$ cat src/rtl/cpu_pkg.sv
// Shared Mini SRC datapath definitions: widths, branch-resolution state
// encoding and the C-field sign-extension helper.
package cpu_pkg;

    localparam int DATA_WIDTH   = 32;
    localparam int OFFSET_WIDTH = 19;

    typedef enum logic [1:0] {
        BR_IDLE,
        BR_EVAL,
        BR_COMMIT
    } br_state_t;

    function automatic logic [DATA_WIDTH-1:0] sext_offset(input logic [OFFSET_WIDTH-1:0] off);
        return {{(DATA_WIDTH-OFFSET_WIDTH){off[OFFSET_WIDTH-1]}}, off};
    endfunction

endpackage

$ cat src/rtl/br_resolve_fsm.sv
// Branch resolution sequencer: captures the offset, samples the CON FF
// condition one cycle later, and flags the commit cycle.
module br_resolve_fsm
    import cpu_pkg::*;
#(
    parameter int DATA_WIDTH   = 32,
    parameter int OFFSET_WIDTH = 19
) (
    input  logic                    clk,
    input  logic                    clear_n,
    input  logic                    br_req,
    input  logic                    br_always,
    input  logic                    br_cond,
    input  logic [OFFSET_WIDTH-1:0] br_offset,
    output br_state_t               state,
    output logic [DATA_WIDTH-1:0]   off_r,
    output logic                    take_r,
    output logic                    br_done,
    output logic                    br_taken
);

    br_state_t state_next;

    always_ff @(posedge clk or negedge clear_n) begin
        if (!clear_n) begin
            state <= BR_IDLE;
        end else begin
            state <= state_next;
        end
    end

    // A request arriving outside IDLE is simply not looked at.
    always_comb begin
        state_next = state;
        case (state)
            BR_IDLE:   if (br_req) state_next = BR_EVAL;
            BR_EVAL:   state_next = BR_COMMIT;
            BR_COMMIT: state_next = BR_IDLE;
            default:   state_next = BR_IDLE;
        endcase
    end

    // br_done/br_taken are loaded on the EVAL->COMMIT edge, so they are high
    // for exactly the COMMIT cycle and cleared on every other edge.
    always_ff @(posedge clk or negedge clear_n) begin
        if (!clear_n) begin
            off_r    <= '0;
            take_r   <= 1'b0;
            br_done  <= 1'b0;
            br_taken <= 1'b0;
        end else begin
            br_done  <= 1'b0;
            br_taken <= 1'b0;
            if (state == BR_IDLE && br_req) begin
                off_r <= {{(DATA_WIDTH-OFFSET_WIDTH){br_offset[OFFSET_WIDTH-1]}}, br_offset};
            end
            if (state == BR_EVAL) begin
                take_r   <= br_always | br_cond;
                br_done  <= 1'b1;
                br_taken <= br_always | br_cond;
            end
        end
    end

endmodule

$ cat src/rtl/pc_branch_unit.sv
// Program counter and link register for Mini SRC, with the PC write
// priority mux arbitrating bus loads, jumps, branch commits and fetch increment.
module pc_branch_unit
    import cpu_pkg::*;
#(
    parameter int                   DATA_WIDTH   = 32,
    parameter int                   OFFSET_WIDTH = 19,
    parameter logic [DATA_WIDTH-1:0] RESET_PC    = '0
) (
    input  logic                    clk,
    input  logic                    clear_n,
    input  logic [DATA_WIDTH-1:0]   bus_in,
    input  logic                    pc_in,
    input  logic                    inc_req,
    input  logic                    br_req,
    input  logic                    br_always,
    input  logic                    br_cond,
    input  logic [OFFSET_WIDTH-1:0] br_offset,
    input  logic                    jump_req,
    input  logic                    jump_link,
    input  logic [DATA_WIDTH-1:0]   jump_target,
    output logic [DATA_WIDTH-1:0]   pc_out,
    output logic [DATA_WIDTH-1:0]   link_pc,
    output logic                    busy,
    output logic                    br_done,
    output logic                    br_taken
);

    br_state_t               br_state;
    logic [DATA_WIDTH-1:0]   off_r;
    logic                    take_r;
    logic                    commit_take;

    br_resolve_fsm #(
        .DATA_WIDTH   (DATA_WIDTH),
        .OFFSET_WIDTH (OFFSET_WIDTH)
    ) u_fsm (
        .clk       (clk),
        .clear_n   (clear_n),
        .br_req    (br_req),
        .br_always (br_always),
        .br_cond   (br_cond),
        .br_offset (br_offset),
        .state     (br_state),
        .off_r     (off_r),
        .take_r    (take_r),
        .br_done   (br_done),
        .br_taken  (br_taken)
    );

    assign busy        = (br_state != BR_IDLE);
    assign commit_take = (br_state == BR_COMMIT) && take_r;

    // Losing requests are dropped outright; the branch FSM still retires.
    always_ff @(posedge clk or negedge clear_n) begin
        if (!clear_n) begin
            pc_out <= RESET_PC;
        end else if (pc_in) begin
            pc_out <= bus_in;
        end else if (jump_req) begin
            pc_out <= jump_target;
        end else if (commit_take) begin
            pc_out <= pc_out + off_r;
        end else if (inc_req) begin
            pc_out <= pc_out + 1'b1;
        end
    end

    // The link is captured only when the jump actually wins the PC write.
    always_ff @(posedge clk or negedge clear_n) begin
        if (!clear_n) begin
            link_pc <= '0;
        end else if (jump_req && jump_link && !pc_in) begin
            link_pc <= pc_out;
        end
    end

endmodule

$ cat config.mk
export PLATFORM = ihp-sg13g2
export DESIGN_NAME = pc_branch_unit
export DESIGN_NICKNAME = d
export VERILOG_FILES = /design/src/rtl/cpu_pkg.sv /design/src/rtl/br_resolve_fsm.sv /design/src/rtl/pc_branch_unit.sv
export SDC_FILE = /design/constraint.sdc
export NUM_CORES = 1
export LEC_CHECK = 0
export BUFFER_PORTS_ARGS = -buffer_cell sg13g2_buf_2
export CORE_MARGIN = 24
export CORE_UTILIZATION = 51
export DETAILED_ROUTE_END_ITERATION = 16
export PLACE_DENSITY = 0.81
export SLEW_MARGIN = 0
export SYNTH_ARGS = -nofsm -noshare
export SYNTH_HDL_FRONTEND = slang
export SYNTH_SLANG_ARGS = --single-unit
$ cat constraint.sdc
create_clock -name clk -period 1.95 [get_ports clk]
set_clock_uncertainty 0.2 [all_clocks]
set_input_delay 0.0975 -clock clk [delete_from_list [all_inputs] [get_ports clk]]
set_output_delay 0.0975 -clock clk [all_outputs]
set_load 0.005 [all_outputs]
$ cat ihp-sg13g2_excerpts/config.mk
# From ihp-sg13g2/config.mk (excerpt)
# The design's config.mk overrides what is set with ?=.
export DONT_USE_CELLS += \
sg13g2_lgcp_1 \
sg13g2_sighold \
sg13g2_slgcp_1 \
sg13g2_dfrbp_2
export CORE_MARGIN ?= 17.5
export PLACE_DENSITY ?= 0.65
export MIN_ROUTING_LAYER    ?= Metal2
export MAX_ROUTING_LAYER    ?= Metal5
$ cat ihp-sg13g2_excerpts/tech.lef
# From ihp-sg13g2/lef/sg13g2_tech.lef (excerpt)
LAYER Metal1
  TYPE ROUTING ;
  DIRECTION HORIZONTAL ;
  PITCH 0.42 ;
  WIDTH 0.16 ;
END Metal1
LAYER Metal2
  TYPE ROUTING ;
  DIRECTION VERTICAL ;
  PITCH 0.48 ;
  WIDTH 0.20 ;
END Metal2
LAYER Metal3
  TYPE ROUTING ;
  DIRECTION HORIZONTAL ;
  PITCH 0.42 ;
  WIDTH 0.20 ;
END Metal3
LAYER Metal4
  TYPE ROUTING ;
  DIRECTION VERTICAL ;
  PITCH 0.48 ;
  WIDTH 0.20 ;
END Metal4
LAYER Metal5
  TYPE ROUTING ;
  DIRECTION HORIZONTAL ;
  PITCH 0.42 ;
  WIDTH 0.20 ;
END Metal5
# From ihp-sg13g2/lef/sg13g2_stdcell.lef (excerpt)
SITE CoreSite
  CLASS CORE ;
  SIZE 0.48 BY 3.78 ;
END CoreSite
$ cat ihp-sg13g2_excerpts/setRC.tcl
# From ihp-sg13g2/setRC.tcl (excerpt)
# Resistance in kohm and capacitance in pF, per um of wire. Final timing uses extracted values instead.
set_layer_rc -layer Metal2 -resistance 2.53519E-03 -capacitance 1.69121E-04
set_layer_rc -layer Metal3 -resistance 1.54329E-03 -capacitance 1.82832E-04
set_layer_rc -layer Metal4 -resistance 6.31424E-04 -capacitance 1.66454E-04
set_layer_rc -layer Metal5 -resistance 6.84051E-04 -capacitance 8.57431E-05
set_wire_rc -signal -resistance 2.07259E-03 -capacitance 1.73072E-04
set_wire_rc -clock -resistance 2.48603E-03 -capacitance 1.44812E-04
$ cat ihp-sg13g2_excerpts/cells.lib
/* Parts of the Liberty data used for synthesis and timing (excerpt, values as in the source). It
   holds, for a selection of cell families, the type with the most total area after synthesis of the
   first run. Some cells of the worst setup path after synthesis of the first run are included.
   Delay tables are given for some arcs of that path. Everything else is left out. */
/* ihp-sg13g2/lib/sg13g2_stdcell_typ_1p20V_25C.lib */
library (sg13g2_stdcell_typ_1p20V_25C) {
  delay_model : table_lookup;
  capacitive_load_unit (1,pf);
  leakage_power_unit : "1pW";
  time_unit : "1ns";
  voltage_unit : "1V";
  nom_temperature : 25;
  nom_voltage : 1.2;
  operating_conditions (sg13g2_stdcell_typ_1p20V_25C) {
    process : 1;
    temperature : 25;
    voltage : 1.2;
  }
  lu_table_template (TIMING_DELAY_7x7ds1) {
    variable_1 : input_net_transition;
    variable_2 : total_output_net_capacitance;
  }
  cell (sg13g2_buf_16) {
    area : 45.36;
    pin (X) {
      direction : "output";
      function : "A";
      timing () {
        related_pin : "A";
        timing_sense : positive_unate;
        timing_type : combinational;
        cell_fall (TIMING_DELAY_7x7ds1) {
          index_1 ("0.0186, 0.0966, 0.174, 0.3294, 0.6408, 1.263, 2.5074");
          index_2 ("0.001, 0.3744, 0.624, 1.0368, 1.728, 2.88, 4.8");
          values ( \
            "0.0631229, 0.12956, 0.165312, 0.223308, 0.320019, 0.480939, 0.749005", \
            "0.100157, 0.167888, 0.203552, 0.261638, 0.358405, 0.519348, 0.78702", \
            "0.124746, 0.194519, 0.230303, 0.288416, 0.385101, 0.546034, 0.813954", \
            "0.160312, 0.234926, 0.270804, 0.328902, 0.425571, 0.586231, 0.854067", \
            "0.208986, 0.292811, 0.329244, 0.386726, 0.482565, 0.643289, 0.910704", \
            "0.26891, 0.367907, 0.406347, 0.464199, 0.560185, 0.719694, 0.985989", \
            "0.346639, 0.465055, 0.50836, 0.569306, 0.66554, 0.826143, 1.0922" \
          );
        }
      }
    }
    pin (A) {
      direction : "input";
      capacitance : 0.0170499;
    }
  }
  cell (sg13g2_dfrbpq_1) {
    area : 48.9888;
    cell_leakage_power : 510.516;
    pin (Q) {
      direction : "output";
      function : "IQ";
    }
    pin (CLK) {
      direction : "input";
      capacitance : 0.00276968;
    }
    pin (D) {
      direction : "input";
      capacitance : 0.00141962;
    }
    pin (RESET_B) {
      direction : "input";
      capacitance : 0.00508666;
    }
    ff (IQ,IQN) {
      clear : "RESET_B'";
      clocked_on : "CLK";
      next_state : "D";
    }
  }
  cell (sg13g2_mux2_1) {
    area : 18.144;
    cell_leakage_power : 246.339;
    pin (X) {
      direction : "output";
      function : "(!S*A0)+(S*A1)";
    }
    pin (A0) {
      direction : "input";
      capacitance : 0.00278055;
    }
    pin (A1) {
      direction : "input";
      capacitance : 0.00288461;
    }
    pin (S) {
      direction : "input";
      capacitance : 0.00505031;
    }
  }
  cell (sg13g2_nand3b_1) {
    area : 12.7008;
    pin (Y) {
      direction : "output";
      function : "!(!A_N*B*C)";
      timing () {
        related_pin : "B";
        timing_sense : negative_unate;
        timing_type : combinational;
        cell_fall (TIMING_DELAY_7x7ds1) {
          index_1 ("0.0186, 0.0966, 0.174, 0.3294, 0.6408, 1.263, 2.5074");
          index_2 ("0.001, 0.0234, 0.039, 0.0648, 0.108, 0.18, 0.3");
          values ( \
            "0.0562315, 0.19242, 0.285745, 0.439816, 0.697499, 1.12695, 1.84265", \
            "0.0810279, 0.225939, 0.319727, 0.47418, 0.73225, 1.16213, 1.87851", \
            "0.0980159, 0.25704, 0.352557, 0.507577, 0.765987, 1.19567, 1.91296", \
            "0.121287, 0.31072, 0.413477, 0.572987, 0.832639, 1.26295, 1.97972", \
            "0.153734, 0.397579, 0.516569, 0.692803, 0.964421, 1.39853, 2.11516", \
            "0.200712, 0.527741, 0.677613, 0.888549, 1.195, 1.65775, 2.38904", \
            "0.271947, 0.712413, 0.913553, 1.18291, 1.56147, 2.09513, 2.89043" \
          );
        }
      }
    }
    pin (A_N) {
      direction : "input";
      capacitance : 0.00222256;
    }
    pin (B) {
      direction : "input";
      capacitance : 0.00297309;
    }
    pin (C) {
      direction : "input";
      capacitance : 0.00298984;
    }
  }
  cell (sg13g2_o21ai_1) {
    area : 9.072;
    cell_leakage_power : 126.64;
    pin (Y) {
      direction : "output";
      function : "!((A1+A2)*B1)";
      timing () {
        related_pin : "A2";
        timing_sense : negative_unate;
        timing_type : combinational;
        cell_rise (TIMING_DELAY_7x7ds1) {
          index_1 ("0.0186, 0.0966, 0.174, 0.3294, 0.6408, 1.263, 2.5074");
          index_2 ("0.001, 0.0234, 0.039, 0.0648, 0.108, 0.18, 0.3");
          values ( \
            "0.0584838, 0.216364, 0.323736, 0.501108, 0.797254, 1.29094, 2.11355", \
            "0.0878974, 0.251992, 0.359716, 0.537206, 0.834034, 1.32767, 2.1505", \
            "0.108542, 0.286795, 0.394957, 0.572486, 0.869307, 1.3633, 2.186", \
            "0.138326, 0.351492, 0.466028, 0.646014, 0.942668, 1.43697, 2.25916", \
            "0.182284, 0.454787, 0.590403, 0.787454, 1.09313, 1.58775, 2.4096", \
            "0.246029, 0.602823, 0.773941, 1.01491, 1.36082, 1.8818, 2.7062", \
            "0.341258, 0.812032, 1.03885, 1.34698, 1.78162, 2.39048, 3.28783" \
          );
        }
      }
    }
    pin (A1) {
      direction : "input";
      capacitance : 0.00337155;
    }
    pin (A2) {
      direction : "input";
      capacitance : 0.0033406;
    }
    pin (B1) {
      direction : "input";
      capacitance : 0.00320963;
    }
  }
}
Cells and area after synthesis of the first run, for the excerpt's cell types
instances and area
  cell type         number  total area (um2)
  dfrbpq_1          88      4311.0
  mux2_1            53      961.6
  o21ai_1           88      798.3
  buf_16            2       90.7
  nand3b_1          6       76.2
  other types (31)  597     5587.1
  total             834     11825.0

Cell delays on the worst setup path before layout of the first run
No wires, ideal clock.

launch
  path kind = register to register
  launch clock arrival = 0.0000 ns

arc by arc
  cell type  pins    transitions  input slew (ns)  fanout  output load (pF)  arc delay (ns)  output arrival (ns)
  dfrbpq_1   CLK->Q  rise->rise   0.0000           1       0.0173            0.1948          0.1948
  buf_16     A->X    rise->rise   0.0798           10      0.0269            0.0907          0.2856
  nand3b_1   B->Y    rise->fall   0.0235           1       0.0036            0.0733          0.3589
  buf_4      A->X    fall->fall   0.0592           4       0.0246            0.0984          0.4573
  buf_16     A->X    fall->fall   0.0348           10      0.0351            0.0769          0.5342
  o21ai_1    A2->Y   fall->rise   0.0231           1       0.0031            0.0750          0.6092
  nand3_1    C->Y    rise->fall   0.0685           1       0.0036            0.0894          0.6986
  buf_4      A->X    fall->fall   0.0624           5       0.0169            0.0946          0.7932
  a221oi_1   A2->Y   fall->rise   0.0294           1       0.0039            0.1483          0.9415
  buf_4      A->X    rise->rise   0.1191           7       0.0206            0.1376          1.0790
  nor2b_2    B_N->Y  rise->rise   0.0418           1       0.0029            0.0955          1.1746
  a221oi_1   B1->Y   rise->fall   0.0463           1       0.0036            0.0681          1.2427
  buf_4      A->X    fall->fall   0.0696           6       0.0301            0.1073          1.3500
  mux2_1     S->X    fall->rise   0.0390           1       0.0051            0.1369          1.4869
  mux2_1     S->X    rise->fall   0.0412           1       0.0028            0.1535          1.6404
  a221oi_1   C1->Y   fall->rise   0.0347           1       0.0014            0.0698          1.7101

at the end point
  data arrival time = 1.7101 ns
  data required time = 1.6118 ns
  path slack = -0.0984 ns

==> results by group, run 1 <==
STA
  – Max-Slew Margin vs Limit: 81.8%
  – Worst hold slack: 0.0360 ns
  – Slew Viols, Final: 0
  – Final worst path period need: 2.17 ns
  – Worst slew pin tran: 0.456 ns
  – Fmax: 462 MHz
  – RSZ-0062 raised after global routing: true
  – Max-fanout violation count: 1
  – Worst Slack Setup Final: -0.217 ns
  – Fin. Hold Viols: 0
  – Final setup viols: 27
  – Period Utilization, post-route: 111%

Global routing
  – GR Util Metal3: 18.4%
  – GR Util Metal2: 29.1%
  – Metal4 usage: 1.48%
  – GRT busiest layer: Metal2
  – GRT overflow: 0
  – Vias in the first global route: 7615
  – Initial antenna violation count: 0
  – GRT Total Usage: 11.9%
  – Largest net degree at the start of global routing: 17
  – Global-route wire length before repair: 53900 um

Clock network
  – TritonCTS Buffers: 17
  – CTS Root Cell: buf_8
  – Worst skew pair latency: 0.30 ns
  – CTS Buffer Depth: 2
  – Clk sinks: 88
  – Reg clk slew, reported paths: 0.03 ns
  – CTS tree: built
  – H-Tree Depth: 4

Die
  – DIE WIDTH: 200 um
  – Die ar.: 40100 sq um
  – Core area: 22400 sq um
  – Die Ht: 200 um
  – Num rows: 39
  – Starting Density: 52.7%
  – I/O pin count: 159
  – N_taps: 0

Setup path
  – CP Class: flip-flop to flip-flop
  – CP endpoint kind: flip-flop
  – Crit start category: flip-flop
  – FF-to-FF setup slack: -0.22 ns
  – Crit path cell chain: nand3b_1 -> buf_8 -> buf_8 -> o21ai_1 -> nand3_1 -> a221oi_1 -> buf_2 -> nor2b_2 -> a221oi_1 -> buf_4 -> buf_4 -> mux2_1 -> mux2_1 -> a221oi_1
  – CP max FO: 6
  – Critical path required time: 1.92 ns
  – Slowest-stage cell, CP: a221oi_1
  – Capturing point of the worst reg2reg path: pc_out[29]
  – Reg-to-reg critical path startpoint: u_fsm.state[0]
  – Critical Path Max Stage Delay: 0.19 ns
  – Cell mode on critical path: a221oi_1
  – Reg2Reg Depth: 14
  – Worst EP arrival: 2.13 ns

Hold path
  – Worst hold start: jump_req
  – Hold path depth: 4
  – Worst min path class: input port to flip-flop
  – Hold EP: pc_out[17]

Power and ir drop
  – Cell-internal power: 4.89 mW
  – Psw: 1.69 mW
  – Leak: 516 nW
  – PwrDens: 400 nW/um^2
  – Clk pwr share: 28.0%
  – Maximum VDD drop: 7450 uV
  – Power Total: 6.58 mW
  – Combinational share of power: 25.7%
  – Seq pwr share: 46.3%
  – Switching share of power: 25.7%

Finish
  – Share of cells above drive strength 1: 21.1%
  – Fillers: 990
  – ANT cells: 0
  – Final #Nets: 1304
  – Layout area overhead: 39.0%

Placed design
  – DP HPWL: 26400 um
  – Placer Congestion: 0.568
  – Port Buffers: 158

Logic synthesis
  – Synth area leaders: dfrbpq_1 (36%), mux2_1 (8.1%), o21ai_1 (6.8%), nand2_1 (5.0%), buf_1 (3.7%)
  – Mapped Area: 11800 sq um
  – Synth warn: 1
  – Distinct cells, synth: 36
  – Sequential-to-total area share from yosys stat: 36.5%
  – Synth top cells by count: dfrbpq_1 (88), o21ai_1 (88), nand2_1 (81), buf_1 (60), mux2_1 (53)
  – Largest family of logic cells by synthesized area: simple AND/OR/NAND/NOR gates
  – Synth area leader: dfrbpq_1
  – Syn avg cell area: 14.2 sq um
  – XOR/XNOR share of the synthesized area: 1.84%
  – Synth Register Bits: 88
  – Post-synth top area share: 36.5%
  – Top_reg_cell synth: dfrbpq_1
  – Mux share of post-synthesis cell area: 8.13%
  – Cell count after synthesis: 834
  – Post-synthesis simple-gate area fraction: 26.6%
  – Compound-Gate Fraction of Synth Area: 17.1%
  – Mapped Nets: 926

Routing
  – Routed Antenna Nets: 0
  – Via count: 7940
  – Via-to-Cell Ratio: 6.52
  – DRC violations left: 0
  – DRT Wirelength: 36700 um
  – DR iter-0 viols: 689
  – TritonRoute pass-1 iters: 5
  – Detailed-route wire length per cell: 30.1 um

Outcome
  – Status: finished, violations left
  – Failing checks: fanout limit, setup timing

Job
  – Max Cap Viol: 0
==> layout make-up <==
type | instances | area, sq um | area share, %
Clock inverter | 8 | 43.5 | 0.265
Clock buffer | 17 | 749 | 4.56
Inverter | 47 | 258 | 1.57
Sequential cell | 88 | 4310 | 26.2
Timing Repair Buffer | 448 | 4580 | 27.9
Multi-Input combinational cell | 610 | 6490 | 39.5
==> sequential cells by signal (all words and copies together), names as in the netlist <==
name	cells
link_pc	32
pc_out	32
u_fsm.off_r	19
u_fsm.state	2
u_fsm.br_done	1
u_fsm.br_taken	1
u_fsm.take_r	1
==> power by group through the flow <==
stage          clock network, mW  registers (mW)  logic [mW]
6_report                    1.84            3.05        1.69
5_1_grt                     1.92            3.08        1.83
4_1_cts                     1.85            3.04        1.61
3_5_place_dp                   0            3.05        1.46
3_3_place_gp                   0            3.04        1.42
2_1_floorplan                  0            2.96       0.966
==> metrics by stage <==
stage | cells | TNS [ns] | setup slack (ns) | area, sq um | util (%)
after global routing | 1218 | -7.39 | -0.369 | 16400 | 73.3
final | 1218 | -3.70 | -0.217 | 16400 | 73.3
after global placement | 1088 | -1.19 | -0.0994 | 13800 | 61.6
after CTS | 1209 | -2.18 | -0.123 | 16200 | 72.2
after detailed placement | 1088 | -2.26 | -0.173 | 13800 | 61.6
after floorplan | 834 | -0.0899 | -0.0606 | 11800 | -
==> cell usage in the layout (no fill, tap or decap), drive strengths merged, types with 22 or more instances in the layout <==
| cell | count |
|---|---|
| and2 | 24 |
| nor3 | 40 |
| nor2 | 51 |
| a221oi | 22 |
| o21ai | 88 |
| buf | 377 |
| dlygate4sd3 | 88 |
| mux2 | 53 |
| nand2 | 83 |
| nand3 | 40 |
| dfrbpq | 88 |
| a21oi | 41 |
| a22oi | 32 |
| inv | 55 |
| nand4 | 24 |
==> timing repair <==
action,in CTS,in global routing
endpoints found under the hold margin,56,0
setup buffers,9,9
endpoints found under the setup margin,26,30
gates resized for setup,18,26
hold buffers,88,0
pin swaps,36,36
==> layer usage <==
| metal | routed length [um] | vias up |
|---|---|---|
| Metal1 | - | 3778 |
| Metal2 | 17200 | 3646 |
| Metal3 | 15800 | 509 |
| Metal4 | 3720 | 7 |
| Metal5 | 16 | - |
==> critical path: cells and delay by family, from the launching register on <==
kind            cells  cell delay, ns
buf+inv             5            0.52
compound gates      4            0.45
simple gates        3            0.39
mux                 2            0.30
flops               1            0.18
==> logic make-up after synthesis <==
| group | after synthesis |
|---|---|
| XOR/XNOR | 15 |
| buffers and inverters | 136 |
| multiplexers | 53 |
| AO/OA/AOI/OAI | 197 |
| AND/OR/NAND/NOR | 345 |
| flip-flops | 88 |
==> worst max path at each step <==
stage                       endpoint           start
after floorplan           pc_out[29]    u_fsm.take_r
after global placement    pc_out[29]  u_fsm.state[1]
after detailed placement   pc_out[7]  u_fsm.state[1]
after CTS                  pc_out[5]  u_fsm.state[0]
after global routing      pc_out[29]  u_fsm.state[0]
final                     pc_out[29]  u_fsm.state[0]
Power figures use the tool's default switching activity.
==> inputs of run 2 (changes only) <==
Settings changed: CAP_MARGIN set to 10, CORE_MARGIN 24 to 20, CTS_CLUSTER_DIAMETER set to 150.
==> run 2 against run 1 <==
Cell area up 0.39%; maximum frequency up 1.3%; the run still ends with fanout limit, setup timing unresolved; register-to-register slack better by 0.03 ns; sequential power about the same; critical endpoint is now pc_out[20]; largest cell class unchanged; setup slack better by 0.027 ns; critical path depth down 1; sequential share of layout area down 0.11 points; first-iteration DRC count down 9.4%; hold slack worse by 0.013 ns; highest routed layer unchanged; global-route usage up 0.87 points; core utilization up 0.52 points.
==> results by group, run 2 (synthesis gave the netlist of run 1 again) <==
Outcome
  – Status: finished, violations left (unchanged)
  – Failing checks: fanout limit, setup timing (unchanged)

Finish
  – ANT cells: 0 (unchanged)
  – Share of cells above drive strength 1: 20.1% (was 21.1%)
  – Post-route non-filler standard cell count: 1227 (was 1218)
  – Commonest non-fill, non-tap cells in the layout: buf_2 (184), buf_1 (169), o21ai_1 (88), dlygate4sd3_1 (88), dfrbpq_1 (87) (was buf_2 (191), buf_1 (156), o21ai_1 (88), dlygate4sd3_1 (88), dfrbpq_1 (86))
  – Final #Nets: 1313 (was 1304)
  – Biggest regs: link_pc: 32 flops, pc_out: 32 flops, u_fsm.off_r: 19 flops (unchanged)
  – Most common cell after layout, fill and taps aside: buf_2 (unchanged)
  – Layout area overhead: 39.5% (was 39.0%)

Hold path
  – Worst hold start: bus_in[21] (was jump_req)
  – Hold path depth: 4 (unchanged)
  – Hold EP: pc_out[21] (was pc_out[17])
  – Worst min path class: input port to flip-flop (unchanged)

Routing
  – DRC violations left: 0 (unchanged)
  – TritonRoute pass-1 iters: 5 (unchanged)
  – Routed Antenna Nets: 0 (unchanged)
  – Via count: 7991 (was 7940)
  – Via-to-Cell Ratio: 6.51 (was 6.52)
  – Detailed-route wire length per cell: 29.2 um (was 30.1 um)
  – DRT Wirelength: 35900 um (was 36700 um)
  – DR iter-0 viols: 624 (was 689)

Clock network
  – TritonCTS Buffers: 17 (unchanged)
  – CTS tree: built (unchanged)
  – CTS Root Cell: buf_8 (unchanged)
  – Worst skew pair latency: 0.30 ns (about the same)
  – Clk sinks: 88 (unchanged)
  – CTS Buffer Depth: 2 (unchanged)
  – Reg clk slew, reported paths: 0.03 ns (about the same)
  – H-Tree Depth: 4 (unchanged)

STA
  – Final setup viols: 26 (was 27)
  – Max-Slew Margin vs Limit: 86.4% (was 81.8%)
  – Max-fanout violation count: 1 (unchanged)
  – Worst slew pin tran: 0.342 ns (was 0.456 ns)
  – Fmax: 467 MHz (was 462 MHz)
  – Setup tns final: -3.28 ns (was -3.70 ns)
  – Final worst path period need: 2.14 ns (was 2.17 ns)
  – Worst hold slack: 0.0226 ns (was 0.0360 ns)
  – Period Utilization, post-route: 110% (was 111%)
  – RSZ-0062 raised after global routing: true (unchanged)
  – Slew Viols, Final: 0 (unchanged)
  – Worst Slack Setup Final: -0.189 ns (was -0.217 ns)
  – Fin. Hold Viols: 0 (unchanged)

Setup path
  – CP top delay family: simple AND/OR/NAND/NOR gates (was buffers and inverters)
  – Capturing point of the worst reg2reg path: pc_out[20] (was pc_out[29])
  – Critical Path Max Stage Delay: 0.21 ns (was 0.19 ns)
  – Worst EP arrival: 2.12 ns (was 2.13 ns)
  – Critical path required time: 1.94 ns (was 1.92 ns)
  – Slowest-stage cell, CP: a221oi_1 (unchanged)
  – Reg2Reg Depth: 13 (was 14)
  – Crit path cell chain: nand3b_1 -> buf_4 -> buf_16 -> or3_1 -> a221oi_1 -> buf_1 -> and3_2 -> o21ai_1 -> a21oi_2 -> buf_8 -> mux2_1 -> or4_1 -> nand3_1 (was nand3b_1 -> buf_8 -> buf_8 -> o21ai_1 -> nand3_1 -> a221oi_1 -> buf_2 -> nor2b_2 -> a221oi_1 -> buf_4 -> buf_4 -> mux2_1 -> mux2_1 -> a221oi_1)
  – Crit start category: flip-flop (unchanged)
  – Reg-to-reg critical path startpoint: u_fsm.state[1] (was u_fsm.state[0])
  – CP bufs+invs: 4 (was 5)
  – CP Class: flip-flop to flip-flop (unchanged)
  – CP max FO: 7 (was 6)
  – CP endpoint kind: flip-flop (unchanged)
  – FF-to-FF setup slack: -0.19 ns (was -0.22 ns)

Die
  – DIE WIDTH: 192 um (was 200 um)
  – Die Ht: 192 um (was 200 um)
  – I/O pin count: 159 (unchanged)
  – N_taps: 0 (unchanged)
  – Num rows: 39 (unchanged)
  – Starting Density: 52.9% (was 52.7%)
  – Die ar.: 37000 sq um (was 40100 sq um)
  – Core area: 22400 sq um (about the same)

Global routing
  – GRT Total Usage: 12.8% (was 11.9%)
  – Global-route wire length before repair: 53700 um (was 53900 um)
  – Vias in the first global route: 7683 (was 7615)
  – Initial antenna violation count: 0 (unchanged)
  – GRT overflow: 0 (unchanged)
  – Largest net degree at the start of global routing: 17 (unchanged)

Job
  – Max Cap Viol: 0 (unchanged)

Placed design
  – DP Cell Count: 1086 (was 1088)
  – Port Buffers: 158 (unchanged)
  – Placer Congestion: 0.524 (was 0.568)
  – DP HPWL: 25300 um (was 26400 um)

Power and ir drop
  – Power Total: 6.58 mW (about the same)
  – PwrDens: 399 nW/um^2 (was 400 nW/um^2)
  – Maximum VDD drop: 15400 uV (was 7450 uV)
  – Leak: 516 nW (about the same)
==> run 2: cell types whose count changed in the layout (fill, tap and decap cells not counted), sizes merged <==
cell,delta
buf,+9
==> run 2: power by group <==
group / switching (mW) / internal, mW
clock network: 0.594 / 1.24
registers: 0.201 / 2.84
logic: 0.884 / 0.819
total: 1.68 / 4.90
==> run 2: how the worst max path moves through the flow <==
stage                               from  slack (ns)  cells after the start         end
final                     u_fsm.state[1]       -0.19                     13  pc_out[20]
after global routing      u_fsm.state[0]       -0.27                     14  pc_out[25]
after CTS                 u_fsm.state[0]       -0.08                     14   pc_out[9]
after detailed placement  u_fsm.state[0]       -0.23                     13   pc_out[9]
after global placement    u_fsm.state[0]       -0.14                     10  pc_out[14]
after floorplan             u_fsm.take_r       -0.06                     15  pc_out[29]
==> run 2: timing repair <==
item,CTS,global route
endpoints found under the hold margin,56,0
setup buffers,20,9
endpoints found under the setup margin,26,28
pin swaps,43,42
resized for setup,31,14
hold buffers,88,0
==> run 2: final cells by class <==
cell class / instances / area, sq um
clock buffer: 17 / 749
clock inverter: 8 / 43.5
fill: 941 / 5860
inverter: 47 / 258
multi-input combinational: 610 / 6450
sequential: 88 / 4310
timing repair buffer: 457 / 4690
==> run 2: routing by layer <==
| layer | GRT usage, % | wire (um) |
|---|---|---|
| Metal2 | 31.8 | 17200 |
| Metal3 | 19.7 | 15400 |
| Metal4 | 1.10 | 3210 |
| Metal5 | 0 | 51 |
==> run 2: worst min-delay path: stages <==
cell and delay, ns:
buf_2 0.06, a22oi_1 0.10, a21o_1 0.12, a22oi_1 0.07
==> run 2: through the flow <==
step           worst slack, ns  area, sq um  utilization [%]
2_1_floorplan          -0.0606        11800                -
3_3_place_gp            -0.136        13800             61.7
3_5_place_dp            -0.233        13800             61.7
4_1_cts                -0.0830        16400             73.2
5_1_grt                 -0.272        16500             73.8
6_report                -0.189        16500             73.8
==> inputs of run 3 (changes only) <==
Settings changed: CELL_PAD_IN_SITES_DETAIL_PLACEMENT set to 0, CELL_PAD_IN_SITES_GLOBAL_PLACEMENT set to 1, CORE_UTILIZATION 51 to 39, PLACE_DENSITY 0.81 to 0.8.
Clock period 1.95 ns to 1.8 ns, I/O delays scaled along.
==> run 3 against run 2 <==
The run still ends with fanout limit, setup timing unresolved; sequential share of layout area fell by 0.93 points; clock power rose by 9.8%; core utilization fell by 16 points; die area rose by 24%; clock-buffer cell count did not move; combinational power rose by 16%; non-clock buffer count rose by 70; register-to-register slack got worse by 0.14 ns; routed wire length rose by 0.53%; setup slack got worse by 0.14 ns.
==> results by group, run 3 (synthesis gave the netlist of run 1 again) <==
Outcome
  – Status: finished, violations left (unchanged)
  – Failing checks: fanout limit, setup timing (unchanged)

Setup path
  – Reg-to-reg critical path startpoint: u_fsm.state[0] (was u_fsm.state[1])
  – Capturing point of the worst reg2reg path: pc_out[23] (was pc_out[20])
  – FF-to-FF setup slack: -0.33 ns (was -0.19 ns)
  – CP max FO: 6 (was 7)
  – Reg2Reg Depth: 15 (was 13)
  – Critical Path Max Stage Delay: 0.18 ns (was 0.21 ns)
  – Slowest-stage cell, CP: mux2_1 (was a221oi_1)
  – Critical path required time: 1.77 ns (was 1.94 ns)
  – Worst EP arrival: 2.10 ns (was 2.12 ns)
  – CP endpoint kind: flip-flop (unchanged)
  – Crit start category: flip-flop (unchanged)
  – CP top delay family: buffers and inverters (was simple AND/OR/NAND/NOR gates)
  – Crit path cell chain: nand3b_1 -> buf_8 -> buf_8 -> buf_2 -> o21ai_1 -> a221oi_1 -> nand3_1 -> buf_4 -> nand2_2 -> a221oi_1 -> buf_4 -> buf_1 -> mux2_1 -> a21o_1 -> a22oi_1 (was nand3b_1 -> buf_4 -> buf_16 -> or3_1 -> a221oi_1 -> buf_1 -> and3_2 -> o21ai_1 -> a21oi_2 -> buf_8 -> mux2_1 -> or4_1 -> nand3_1)
  – CP Class: flip-flop to flip-flop (unchanged)
  – CP bufs+invs: 6 (was 4)

Power and ir drop
  – Maximum VDD drop: 21500 uV (was 15400 uV)
  – Leak: 905 nW (was 516 nW)
  – PwrDens: 424 nW/um^2 (was 399 nW/um^2)

STA
  – Fin. Hold Viols: 0 (unchanged)
  – Worst slew pin tran: 0.395 ns (was 0.342 ns)
  – Final setup viols: 28 (was 26)
  – Max-fanout violation count: 1 (unchanged)
  – Slew Viols, Final: 0 (unchanged)
  – Fmax: 469 MHz (was 467 MHz)
  – Worst hold slack: 0.00836 ns (was 0.0226 ns)
  – Setup tns final: -6.94 ns (was -3.28 ns)
  – Period Utilization, post-route: 118% (was 110%)
  – Final worst path period need: 2.13 ns (was 2.14 ns)
  – RSZ-0062 raised after global routing: true (unchanged)
  – Max-Slew Margin vs Limit: 84.2% (was 86.4%)
  – Worst Slack Setup Final: -0.331 ns (was -0.189 ns)

Clock network
  – Worst skew pair latency: 0.30 ns (about the same)
  – Clk sinks: 88 (unchanged)
  – CTS Buffer Depth: 2 (unchanged)
  – CTS Root Cell: buf_8 (unchanged)
  – Reg clk slew, reported paths: 0.03 ns (about the same)
  – H-Tree Depth: 4 (unchanged)
  – CTS tree: built (unchanged)
  – TritonCTS Buffers: 17 (unchanged)

Hold path
  – Hold path depth: 4 (unchanged)
  – Worst hold start: bus_in[3] (was bus_in[21])
  – Worst min path class: input port to flip-flop (unchanged)
  – Hold EP: pc_out[3] (was pc_out[21])

Job
  – Max Cap Viol: 0 (unchanged)

Routing
  – Via count: 7888 (was 7991)
  – DR iter-0 viols: 539 (was 624)
  – Detailed-route wire length per cell: 27.8 um (was 29.2 um)
  – DRT Wirelength: 36100 um (was 35900 um)
  – DRC violations left: 0 (unchanged)
  – TritonRoute pass-1 iters: 4 (was 5)
  – Routed Antenna Nets: 0 (unchanged)
  – Via-to-Cell Ratio: 6.08 (was 6.51)

Global routing
  – GRT overflow: 0 (unchanged)
  – Initial antenna violation count: 0 (unchanged)
  – Vias in the first global route: 7931 (was 7683)
  – Largest net degree at the start of global routing: 17 (unchanged)
  – GRT Total Usage: 10.3% (was 12.8%)
  – Global-route wire length before repair: 53800 um (was 53700 um)

Finish
  – Fillers: 1623 (was 941)
  – Commonest non-fill, non-tap cells in the layout: buf_1 (223), buf_2 (196), o21ai_1 (88) (was buf_2 (184), buf_1 (169), o21ai_1 (88), dlygate4sd3_1 (88), dfrbpq_1 (87))
  – Layout area overhead: 44.7% (was 39.5%)
  – Most common cell after layout, fill and taps aside: buf_1 (was buf_2)
  – Biggest regs: link_pc: 32 flops, pc_out: 32 flops, u_fsm.off_r: 19 flops (unchanged)
  – Share of cells above drive strength 1: 20.7% (was 20.1%)
  – Final #Nets: 1383 (was 1313)
  – ANT cells: 0 (unchanged)

Die
  – N_taps: 0 (unchanged)
  – DIE WIDTH: 214 um (was 192 um)
  – Core area: 29600 sq um (was 22400 sq um)
  – I/O pin count: 159 (unchanged)
  – Starting Density: 40.0% (was 52.9%)
  – Die ar.: 45900 sq um (was 37000 sq um)
  – Num rows: 45 (was 39)
  – Die Ht: 214 um (was 192 um)

Placed design
  – DP HPWL: 27800 um (was 25300 um)
  – Placer Congestion: 0.507 (was 0.524)
  – Port Buffers: 158 (unchanged)
-- run 3: cell types whose count changed in the layout (fill, tap and decap cells not counted), moves of 2 or more --
cell / delta
buf_1: +54
buf_2: +12
buf_8: +8
nor3_1: -4
nor3_2: +4
buf_16: -2
-- run 3: final cells by class --
type / count / area [sq um] / share of cell area, %
clock inverter: 8 / 43.5 / 0.255
multi-input combinational: 610 / 6490 / 37.9
sequential: 88 / 4310 / 25.2
timing repair buffer: 527 / 5260 / 30.7
inverter: 47 / 258 / 1.51
clock buffer: 17 / 749 / 4.38
-- run 3: worst max-delay path by stage --
stage | endpoint | from | cells after the start
global route | pc_out[23] | u_fsm.state[0] | 15
floorplan | pc_out[29] | u_fsm.take_r | 15
finish | pc_out[23] | u_fsm.state[0] | 15
detailed placement | pc_out[9] | u_fsm.state[1] | 12
global placement | pc_out[7] | u_fsm.state[1] | 12
CTS | pc_out[17] | u_fsm.state[0] | 13
-- run 3: what timing repair did --
item / CTS / global route
pin swaps: 29 / 36
setup endpoints to repair: 30 / 32
setup buffers: 24 / 10
endpoints found under the hold margin: 58 / 0
resized for setup: 26 / 22
hold buffers: 87 / 0
-- run 3: metal layers --
layer	part of all wire [%]	GRT usage, %	wire (um)
Metal2	48	24.3	17200
Metal3	46	17.2	16600
Metal4	6.2	0.663	2220
Metal5	0.072	0	26
-- run 3: worst reg2reg max path, delay by kind of cell (launching register included) --
family | cells | stage delay (ns)
buffers and inverters | 6 | 0.64
AO/OA/AOI/OAI | 5 | 0.57
AND/OR/NAND/NOR | 3 | 0.26
multiplexers | 1 | 0.18
flip-flops | 1 | 0.17
-- run 3: report_power, final --
part,switching (mW),internal (mW)
combinational,0.998,0.985
clock,0.665,1.34
sequential,0.187,3.07
-- run 3: metrics by stage --
stage	cell area, sq um	power, mW	cells	util [%]	setup WS [ns]
after floorplan	11900	4.26	834	-	-0.210
after global placement	14400	5.00	1154	48.7	-0.274
after detailed placement	14400	5.02	1154	48.7	-0.332
after CTS	16900	7.23	1290	57.3	-0.272
after global routing	17100	7.59	1297	57.9	-0.450
final	17100	7.26	1297	57.9	-0.331
